### config.mk
export PLATFORM = asap7
export DESIGN_NAME = mux_scan_ctrl
export DESIGN_NICKNAME = d
export VERILOG_FILES = /design/src/rtl/mux_scan_ctrl_pkg.sv /design/src/rtl/mux_scan_ctrl_sel_counter.sv /design/src/rtl/mux_scan_ctrl.sv
export SDC_FILE = /design/constraint.sdc
export NUM_CORES = 1
export LEC_CHECK = 0
export BUFFER_PORTS_ARGS = -buffer_cell BUFx2_ASAP7_75t_R
export CORE_MARGIN = 1.5
export CORE_UTILIZATION = 36
export CORNER = BC
export DETAILED_ROUTE_END_ITERATION = 7
export GPL_ROUTABILITY_DRIVEN = 0
export HOLD_SLACK_MARGIN = 10.0
export PLACE_DENSITY_LB_ADDON = 0.3
export SYNTH_ARGS = -nofsm -noshare
export SYNTH_HDL_FRONTEND = slang
export SYNTH_SLANG_ARGS = --single-unit
### constraint.sdc
# times in ps, capacitances in fF
create_clock -name clk -period 244 [get_ports clk]
set_clock_uncertainty 5 [all_clocks]
set_input_delay 73.2 -clock clk [delete_from_list [all_inputs] [get_ports clk]]
set_output_delay 73.2 -clock clk [all_outputs]
set_load 2 [all_outputs]
### src/rtl/mux_scan_ctrl_pkg.sv
// mux_scan_ctrl_pkg
//   Shared definitions for the mux scan controller: FSM state encoding,
//   channel count, select width, terminal select value and a parity helper.
//   Optional feature macro used by the controller: SCAN_PARITY_EN.
package mux_scan_ctrl_pkg;

   localparam int unsigned NUM_CH = 8;
   localparam int unsigned SEL_W  = 3;

   localparam logic [SEL_W-1:0] SEL_LAST = 3'd7;

   typedef enum logic [1:0] {
      ST_IDLE   = 2'd0,
      ST_SETTLE = 2'd1,
      ST_SAMPLE = 2'd2,
      ST_DONE   = 2'd3
   } state_e;

   function automatic logic word_parity(input logic [NUM_CH-1:0] w);
      return ^w;
   endfunction

endpackage

### src/rtl/mux_scan_ctrl_sel_counter.sv
// scan_sel_counter
//   3-bit select counter for the mux scan. Clear has priority over increment;
//   the count saturates at SEL_LAST so it never passes the last channel.
//   Ports:
//     clk, reset   clock, asynchronous active-high reset
//     clr_i        force count to 0
//     inc_i        advance count by one (ignored at the terminal value)
//     sel_o        current select value
//     last_o       high when sel_o is the terminal value
module scan_sel_counter
   import mux_scan_ctrl_pkg::*;
(
   input  logic             clk,
   input  logic             reset,
   input  logic             clr_i,
   input  logic             inc_i,
   output logic [SEL_W-1:0] sel_o,
   output logic             last_o
);

   logic [SEL_W-1:0] sel_q;
   logic [SEL_W-1:0] sel_d;

   always_comb begin
      sel_d = sel_q;
      if (clr_i) begin
         sel_d = '0;
      end else if (inc_i && (sel_q != SEL_LAST)) begin
         sel_d = sel_q + 3'd1;
      end
   end

   always_ff @(posedge clk or posedge reset) begin
      if (reset) begin
         sel_q <= '0;
      end else begin
         sel_q <= sel_d;
      end
   end

   assign sel_o  = sel_q;
   assign last_o = (sel_q == SEL_LAST);

endmodule

### src/rtl/mux_scan_ctrl.sv
// mux_scan_ctrl
//   Scan controller for an 8:1 mux tree. On start it steps the select through
//   all eight channels, captures mux_out into bit sel of a word, then presents
//   the complete word on data with a one-cycle done pulse.
//   Parameter:
//     SETTLE_CYCLES  idle cycles after each select change before sampling (0..15)
//   Ports:
//     clk      clock, rising edge
//     reset    asynchronous active-high reset
//     start    scan request, sampled only in IDLE
//     mux_out  output of the mux tree
//     sel      registered select to the mux tree
//     busy     high from start acceptance until done
//     done     one-cycle pulse, data valid
//     data     last completed scan word
//     parity   XOR of the completed word (only with SCAN_PARITY_EN defined)
module mux_scan_ctrl
   import mux_scan_ctrl_pkg::*;
#(
   parameter int unsigned SETTLE_CYCLES = 0
) (
   input  logic              clk,
   input  logic              reset,
   input  logic              start,
   input  logic              mux_out,
   output logic [SEL_W-1:0]  sel,
   output logic              busy,
   output logic              done,
   output logic [NUM_CH-1:0] data
`ifdef SCAN_PARITY_EN
   ,
   output logic              parity
`endif
);

   localparam bit          HAS_SETTLE    = (SETTLE_CYCLES != 0);
   localparam int unsigned SETTLE_LAST_I = HAS_SETTLE ? SETTLE_CYCLES - 1 : 0;
   localparam logic [3:0]  SETTLE_LAST   = SETTLE_LAST_I[3:0];

   state_e            state_q, state_d;
   logic [3:0]        settle_q, settle_d;
   logic [NUM_CH-1:0] capture_q, capture_d;
   logic [NUM_CH-1:0] data_q, data_d;
   logic              sel_clr, sel_inc, sel_last;
   logic [SEL_W-1:0]  sel_cur;

   scan_sel_counter u_sel_counter (
      .clk    (clk),
      .reset  (reset),
      .clr_i  (sel_clr),
      .inc_i  (sel_inc),
      .sel_o  (sel_cur),
      .last_o (sel_last)
   );

   // State register
   always_ff @(posedge clk or posedge reset) begin
      if (reset) begin
         state_q <= ST_IDLE;
      end else begin
         state_q <= state_d;
      end
   end

   // Next-state logic
   always_comb begin
      state_d = state_q;
      unique case (state_q)
         ST_IDLE: begin
            if (start) state_d = HAS_SETTLE ? ST_SETTLE : ST_SAMPLE;
         end
         ST_SETTLE: begin
            if (settle_q == SETTLE_LAST) state_d = ST_SAMPLE;
         end
         ST_SAMPLE: begin
            if (sel_last) state_d = ST_DONE;
            else          state_d = HAS_SETTLE ? ST_SETTLE : ST_SAMPLE;
         end
         ST_DONE: begin
            state_d = ST_IDLE;
         end
         default: state_d = ST_IDLE;
      endcase
   end

   // Output / datapath control
   always_comb begin
      busy      = 1'b0;
      done      = 1'b0;
      sel_clr   = 1'b0;
      sel_inc   = 1'b0;
      settle_d  = settle_q;
      capture_d = capture_q;
      data_d    = data_q;
      unique case (state_q)
         ST_IDLE: begin
            if (start) begin
               sel_clr   = 1'b1;
               capture_d = '0;
               settle_d  = '0;
            end
         end
         ST_SETTLE: begin
            busy     = 1'b1;
            settle_d = (settle_q == SETTLE_LAST) ? 4'd0 : settle_q + 4'd1;
         end
         ST_SAMPLE: begin
            busy             = 1'b1;
            capture_d[sel_cur] = mux_out;
            // data is published only with the final bit merged in, so it never
            // shows a partial word
            if (sel_last) data_d = capture_d;
            else          sel_inc = 1'b1;
         end
         ST_DONE: begin
            done    = 1'b1;
            sel_clr = 1'b1;
         end
         default: ;
      endcase
   end

   always_ff @(posedge clk or posedge reset) begin
      if (reset) begin
         settle_q  <= '0;
         capture_q <= '0;
         data_q    <= '0;
      end else begin
         settle_q  <= settle_d;
         capture_q <= capture_d;
         data_q    <= data_d;
      end
   end

   assign sel  = sel_cur;
   assign data = data_q;

`ifdef SCAN_PARITY_EN
   logic parity_q;

   always_ff @(posedge clk or posedge reset) begin
      if (reset) begin
         parity_q <= 1'b0;
      end else if ((state_q == ST_SAMPLE) && sel_last) begin
         parity_q <= word_parity(capture_d);
      end
   end

   assign parity = parity_q;
`endif

endmodule

==> impl_metrics.ini, run 1 <==
[run_status]
status = complete, no violations

[worst_setup_path]
path_cells = INVx1 -> BUFx2
crit_fanout = 7
endpoint_kind = output port
arrival_ps = 153
reg2regPathDepth = 4
slowest_stage = DFFASRHQNx1
r2r-start = u_sel_counter.sel_o[2]$_DFFE_PP0P_
startpoint = u_sel_counter.sel_o[1]$_DFFE_PP0P_
critPathLaunchType = register
r2r-end = data[2]$_DFFE_PP0P_
critPathMaxStageDelay_ps = 69
rrSetupSlack_ps = 57
path_class = register to output port
required_ps = 166

[pwr]
clkPwrFrac = 0.079
seq_power_share = 0.386
leakage_uw = 0.0104
comb_power_share = 0.535
p_int_uw = 483
p_sw_uw = 378
swShare = 0.439
ir_drop_v = 0.00586
powerDensity_nw_per_um2 = 37000

[sta]
maxSlewHeadroom = 0.539
hold_violations = 0
setup_viol = 0
period_share = 0.946
tightest_slew_ps = 148
fin_setup_tns_ps = 0
fin_crit_ps = 231
rsz0062_at_grt = false
fmax_mhz = 4330
slew_violations = 0

[floorplan]
die_h_um = 10.5
design.die.area_um2 = 111
die-width_um = 10.5
core_area_um2 = 54.7
row_count = 27
io_pins = 17
start_util = 0.374

[cts]
tritoncts = built
cts_buffer_depth = 2
h-tree-depth = 1
clkLatencyLatePin_ps = 38
clock_sinks = 24
cts_resized = 0
ctsHoldBuffers = 0
clk_pin_slew_worst_paths_ps = 33
root_buffer = BUFx2
numCtsBuffers = 3
postCtsSetupBuffers = 0

[yosys]
ys_warn_count = 1
synthDistinctLibCells = 32
synth_cells = 139
yosysSeqAreaShare = 0.445
synth.cell_area_um2 = 20.5
avgSynthCellArea_um2 = 0.147
ys_ff_latch = 24

[drt]
firstDrtPassIters = 2
avgViaCountPerCell = 5.68
wl_um = 329
drtAntennaViolNets = 0
wl_per_cell_um = 1.44
drcViolationCount = 0
detailroute.via_count = 1294
drt_iter0_markers = 35

[final_layout]
fin_nets = 179
drive_gt1_frac = 0.287
final_cell_mix = DFFASRHQNx1, TIEHIx1, INVx1
fin_area_um2 = 23.3
layout-area-overhead-vs-synth_pct = 13.7
diodes = 0
area.sequential_um2 = 9.10
multi_input_area_um2 = 8.73
fillCellCount = 286

[grt]
grt_pass1_wl_um = 548
grt_usage = 0.0375
grt_pass1_vias = 1223
gr-total-overflow = 0
grt_max_degree = 25

[min_path]
hold_end = data[7]$_DFFE_PP0P_
hold_depth = 1
hp-start = data[7]$_DFFE_PP0P_
hp-class = register to register

[placed_design]
dpl.hpwl_um = 253
io_buffers = 16
placed_area_um2 = 23.0

[flow_run]
cap_violations = 0
[cell usage after synthesis]
library cell | number | area [um2]
TIEHIx1 | 1 | 0.0437
BUFx3 | 3 | 0.262
OR3x1 | 2 | 0.175
NAND2x2 | 6 | 0.875
NOR2x1 | 6 | 0.525
NAND2x1 | 5 | 0.437
AND2x2 | 4 | 0.350
OA21x2 | 10 | 1.02
AND4x1 | 1 | 0.102
BUFx6f | 3 | 0.437
DFFASRHQNx1 | 24 | 9.10
AO21x1 | 8 | 0.700
NOR3x2 | 1 | 0.292
AND3x4 | 1 | 0.204
OAI21x1 | 9 | 1.05
BUFx2 | 1 | 0.0729
OR5x1 | 1 | 0.117
INVx1 | 22 | 0.962
OR2x2 | 1 | 0.0875
BUFx4f | 1 | 0.117
AO22x1 | 6 | 0.787
XOR2x2 | 1 | 0.160
AOI211x1 | 1 | 0.175
OR4x1 | 1 | 0.102
AOI21x1 | 4 | 0.467
OAI22x1 | 1 | 0.146
BUFx12f | 2 | 0.525
INVx2 | 2 | 0.117
AND3x1 | 7 | 0.612
OA211x2 | 1 | 0.117
INVx4 | 1 | 0.0875
AO32x1 | 2 | 0.233
[worst max-delay path, delay by kind of cell, from the launching register on]
| kind | cells | cell delay [ps] |
|---|---|---|
| flops | 1 | 69 |
| buf+inv | 2 | 45 |
[cell type report]
class / instances / area share
clock buffer: 3 / 0.00940
multi-input combinational: 79 / 0.376
clock inverter: 1 / 0.00313
sequential: 24 / 0.391
timing repair buffer: 18 / 0.0577
inverter: 25 / 0.0502
tie: 24 / 0.0451
tap: 54 / 0.0677
[how the worst max path moves through the flow]
stage / to / slack [ps] / depth (start not counted)
3_3_place_gp: sel[2] / 61 / 2
5_1_grt: sel[1] / 7 / 2
3_5_place_dp: sel[1] / 60 / 2
6_report: sel[1] / 13 / 2
4_1_cts: sel[1] / 13 / 2
2_1_floorplan: busy / 59 / 3
[metal layers]
layer / global-route usage / vias to the layer above / wire length (um)
M1: - / 498 / -
M2: 0.0765 / 717 / 124
M3: 0.0792 / 64 / 172
M4: 0.0116 / 15 / 21
M5: 0.0139 / 0 / 12
M6: 0 / 0 / 0
M7: 0 / - / 0
[power groups by stage]
stage,clock network [uW],logic (uW),registers (uW)
after detailed placement,0,464,337
after global placement,0,460,335
after floorplan,0,471,298
final,68.0,461,332
after global routing,72.2,485,338
after CTS,69.0,466,332
[metrics by stage]
step | util | hold slack (ps) | worst slack [ps] | cells | power [uW]
after global placement | 0.420 | 32.9 | 61.1 | 224 | 794
after CTS | 0.425 | 33.7 | 13.5 | 228 | 867
after global routing | 0.425 | 34.6 | 7.20 | 228 | 895
after detailed placement | 0.420 | 33.1 | 60.0 | 224 | 801
final | 0.425 | 33.4 | 13.1 | 228 | 861
after floorplan | - | 31.8 | 59.4 | 162 | 770
[sequential cells by signal, summed over array words and instances, names as in the netlist]
signal and cells:
settle_q 4, data 8, u_sel_counter.sel_o 3, state_q 2, capture_q 7
[cells by family (layout without fill, tap and decap cells)]
group,Yosys count,count (layout),share of synthesized area
AOI/OAI and AO/OA,42,42,0.230
and+or+nand+nor,36,36,0.190
buffers and inverters,35,47,0.126
DFF,24,24,0.445
other,1,24,0.00214
xor gates and xnor gates,1,1,0.00784
Note: power is estimated with default switching activity, not from simulation.
==> run 2: changes to the inputs <==
Settings changed: CTS_BUF_LIST set to BUFx4_ASAP7_75t_R BUFx8_ASAP7_75t_R.
==> impl_metrics.ini, run 2 (synthesis results as in run 1) <==
[sta]
rsz0062_at_grt = false
maxSlewHeadroom = 0.536
fmax_mhz = 4310
whs_ps = 32.8
fin_crit_ps = 232
fin_ws_ps = 12.0
setup_viol = 0
period_share = 0.951
tightest_slew_ps = 148
hold_violations = 0
fin_setup_tns_ps = 0
slew_violations = 0

[drt]
wl_m4_um = 21
detailroute.via_count = 1300
drcViolationCount = 0
drt_iter0_markers = 34
wl_m2_um = 125
wl_per_cell_um = 1.45
firstDrtPassIters = 4
drtAntennaViolNets = 0
wl_um = 331
avgViaCountPerCell = 5.70
m3_wirelength_um = 173

[grt]
gr-total-overflow = 0
grt_max_degree = 25
grt_pass1_vias = 1225
grt_pass1_wl_um = 548
grt_usage = 0.0375

[floorplan]
io_pins = 17
row_count = 27
start_util = 0.374
design.die.area_um2 = 111
core_area_um2 = 54.7
die-width_um = 10.5
die_h_um = 10.5

[worst_setup_path]
arrival_ps = 154
required_ps = 166
path_class = register to output port
reg2regPathDepth = 4
r2r-end = data[2]$_DFFE_PP0P_
rrSetupSlack_ps = 60
endpoint_kind = output port
r2r-start = u_sel_counter.sel_o[2]$_DFFE_PP0P_
crit_fanout = 7
critPathLaunchType = register

[final_layout]
fillCellCount = 284
largest_reg_flops = 8
layout-area-overhead-vs-synth_pct = 14.1
drive_gt1_frac = 0.287
diodes = 0
final_cell_mix = DFFASRHQNx1, TIEHIx1, INVx1
fin_area_um2 = 23.3
fin_nets = 179

[cts]
postCtsSetupBuffers = 0
cts_buffer_depth = 2
numCtsBuffers = 3
cts_resized = 0
tritoncts = built
root_buffer = BUFx4
clk_pin_slew_worst_paths_ps = 21
clock_sinks = 24
ctsHoldBuffers = 0
h-tree-depth = 1
clkLatencyLatePin_ps = 41

[run_status]
status = complete, no violations

[min_path]
hold_end = data[7]$_DFFE_PP0P_
hold_depth = 1
hp-start = data[7]$_DFFE_PP0P_
hp-class = register to register

[placed_design]
placed_area_um2 = 23.0
io_buffers = 16
dpl.hpwl_um = 253
dp_slack_ps = 60.0

[flow_run]
cap_violations = 0

[pwr]
leakage_uw = 0.0105
ir_drop_v = 0.00608
powerDensity_nw_per_um2 = 37500
-- run 2: changes by cell type in the layout (fill, tap and decap cells not counted) --
cell,delta
BUFx2,-3
BUFx4,+3
-- run 2: area by class of cell --
cell class              count  area, um2  area share
clock buffers               3      0.306      0.0131
clock inverters             1     0.0729     0.00312
inverters                  25       1.17      0.0500
multi-input cells          79       8.73       0.374
flip-flops and latches     24       9.10       0.390
well taps                  54       1.57      0.0675
tie cells                  24       1.05      0.0450
repair buffers             18       1.34      0.0575
-- run 2: through the flow --
step / cells / total power, uW / util
2_1_floorplan: 162 / 770 / -
3_3_place_gp: 224 / 794 / 0.420
3_5_place_dp: 224 / 801 / 0.420
4_1_cts: 228 / 880 / 0.427
5_1_grt: 228 / 908 / 0.427
6_report: 228 / 874 / 0.427
-- run 2: worst max-delay path, cell delays in order, from the launching register on --
cell,delay (ps)
DFFASRHQNx1,67
INVx1,24
BUFx2,21
-- run 2: where the power goes --
part	leakage, uW	internal, uW	switching (uW)
clock	0.000277	32.0	48.6
combinational	0.00750	218	244
sequential	0.00272	247	85.8
total	0.0105	496	378
-- run 2: worst max-delay path by stage --
stage,startpoint,to,cells after the start
after floorplan,state_q[0]$_DFFE_PP0P_,busy,3
after global placement,u_sel_counter.sel_o[2]$_DFFE_PP0P_,sel[2],2
after detailed placement,u_sel_counter.sel_o[1]$_DFFE_PP0P_,sel[1],2
after CTS,u_sel_counter.sel_o[1]$_DFFE_PP0P_,sel[1],2
after global routing,u_sel_counter.sel_o[1]$_DFFE_PP0P_,sel[1],2
final,u_sel_counter.sel_o[1]$_DFFE_PP0P_,sel[1],2
-- run 2: routing by layer --
| metal | share of wire | vias up | GRT usage |
|---|---|---|---|
| M3 | 0.52 | 69 | 0.0794 |
| M1 | - | 498 | - |
| M5 | 0.033 | 0 | 0.0139 |
| M7 | 0 | - | 0 |
| M2 | 0.38 | 718 | 0.0762 |
| M4 | 0.063 | 15 | 0.0116 |
| M6 | 0 | 0 | 0 |
==> run 3: changes to the inputs <==
Settings changed: GPL_TIMING_DRIVEN set to 0.
==> impl_metrics.ini, run 3 (synthesis results as in run 1) <==
[placed_design]
dpl.hpwl_um = 261
dp.cells = 232
io_buffers = 16

[sta]
slew_violations = 0
whs_ps = 33.0
fmax_mhz = 4220
hold_violations = 0
setup_viol = 0
tightest_slew_ps = 148
period_share = 0.972
fin_crit_ps = 237
maxSlewHeadroom = 0.539
rsz0062_at_grt = false
fin_setup_tns_ps = 0

[grt]
grt_max_degree = 25
grt_pass1_wl_um = 563
grt_pass1_vias = 1245
grt_usage = 0.0383
gr-total-overflow = 0

[drt]
m3_wirelength_um = 175
wl_per_cell_um = 1.43
wl_m2_um = 137
detailroute.via_count = 1261
firstDrtPassIters = 3
wl_m4_um = 16
wl_um = 337
drtAntennaViolNets = 0
avgViaCountPerCell = 5.37
drt_iter0_markers = 17
drcViolationCount = 0

[cts]
cts_resized = 0
clk_pin_slew_worst_paths_ps = 21
postCtsSetupBuffers = 0
numCtsBuffers = 3
root_buffer = BUFx4
clock_sinks = 24
ctsHoldBuffers = 0
tritoncts = built
cts_buffer_depth = 2
h-tree-depth = 1
clkLatencyLatePin_ps = 41

[worst_setup_path]
critPathMaxStageDelay_ps = 41
rrSetupSlack_ps = 76
critical_path.top_delay_family = buffers and inverters
startpoint = state_q[0]$_DFFE_PP0P_
path_buf_inv = 2
cp_num_cells = 3
reg2regPathDepth = 7
critPathLaunchType = register
path_class = register to output port
required_ps = 166
slowest_stage = DFFASRHQNx1
r2r-end = data[0]$_DFFE_PP0P_
crit_fanout = 16
endpoint_kind = output port
arrival_ps = 159
r2r-start = state_q[1]$_DFFE_PP0P_
path_cells = BUFx3 -> XOR2x2 -> BUFx2
endpoint = busy

[flow_run]
cap_violations = 0

[final_layout]
fillCellCount = 273
layout-area-overhead-vs-synth_pct = 19.7
layout.cells.non_filler = 235
largest_reg_flops = 8
diodes = 0
fin_nets = 186
drive_gt1_frac = 0.315
final_cell_mix = DFFASRHQNx1, TIEHIx1, INVx1

[floorplan]
core_area_um2 = 54.7
die_h_um = 10.5
io_pins = 17
die-width_um = 10.5
design.die.area_um2 = 111
row_count = 27
start_util = 0.374

[pwr]
powerDensity_nw_per_um2 = 37900
power_uw = 927
ir_drop_v = 0.00596
leakage_uw = 0.0119

[min_path]
hp-class = register to register

[run_status]
status = complete, no violations
-- run 3: per-stage QoR --
stage / utilization / setup WS [ps] / area, um2
after floorplan: - / 59.4 / 21.5
after global placement: 0.442 / 43.7 / 24.2
after detailed placement: 0.442 / 43.3 / 24.2
after CTS: 0.448 / 8.16 / 24.5
after global routing: 0.448 / 3.31 / 24.5
final: 0.448 / 6.84 / 24.5
-- run 3: worst register-to-register path: cells and delay by family, from the launching register on --
kind | cells | stage delay (ps)
buf+inv | 4 | 59
simple gates | 2 | 31
compound gates | 1 | 16
flops | 1 | 44
-- run 3: worst min-delay path by stage --
stage                              startpoint                  end  depth (start not counted)
after floorplan           data[7]$_DFFE_PP0P_  data[7]$_DFFE_PP0P_                          1
after global placement    data[7]$_DFFE_PP0P_  data[7]$_DFFE_PP0P_                          1
after detailed placement  data[7]$_DFFE_PP0P_  data[7]$_DFFE_PP0P_                          1
after CTS                 data[7]$_DFFE_PP0P_  data[7]$_DFFE_PP0P_                          1
after global routing      data[7]$_DFFE_PP0P_  data[7]$_DFFE_PP0P_                          1
final                     data[7]$_DFFE_PP0P_  data[7]$_DFFE_PP0P_                          1
-- run 3: metal layers --
layer  up-vias  part of all wire  global-route usage
M3          44              0.52              0.0806
M1         512                 -                   -
M6           0                 0                   0
M4          14             0.047              0.0109
M2         691              0.41              0.0832
M5           0             0.024             0.00976
M7           -                 0                   0
-- run 3: layout make-up --
class                      count  area (um2)  share of cell area
clock buffer                   3       0.306              0.0125
tap                           54        1.57              0.0643
tie                           24        1.05              0.0429
buffer                         9        1.33              0.0542
multi-input combinational     79        8.73               0.357
inverter                      25        1.17              0.0476
timing repair buffer          16        1.17              0.0476
clock inverter                 1      0.0729             0.00298
sequential                    24        9.10               0.371
-- run 3: power breakdown --
part	switching, uW	internal [uW]	total [uW]
Combinational	287	262	549
Clock	48.3	32.0	80.3
Sequential	51.5	247	298
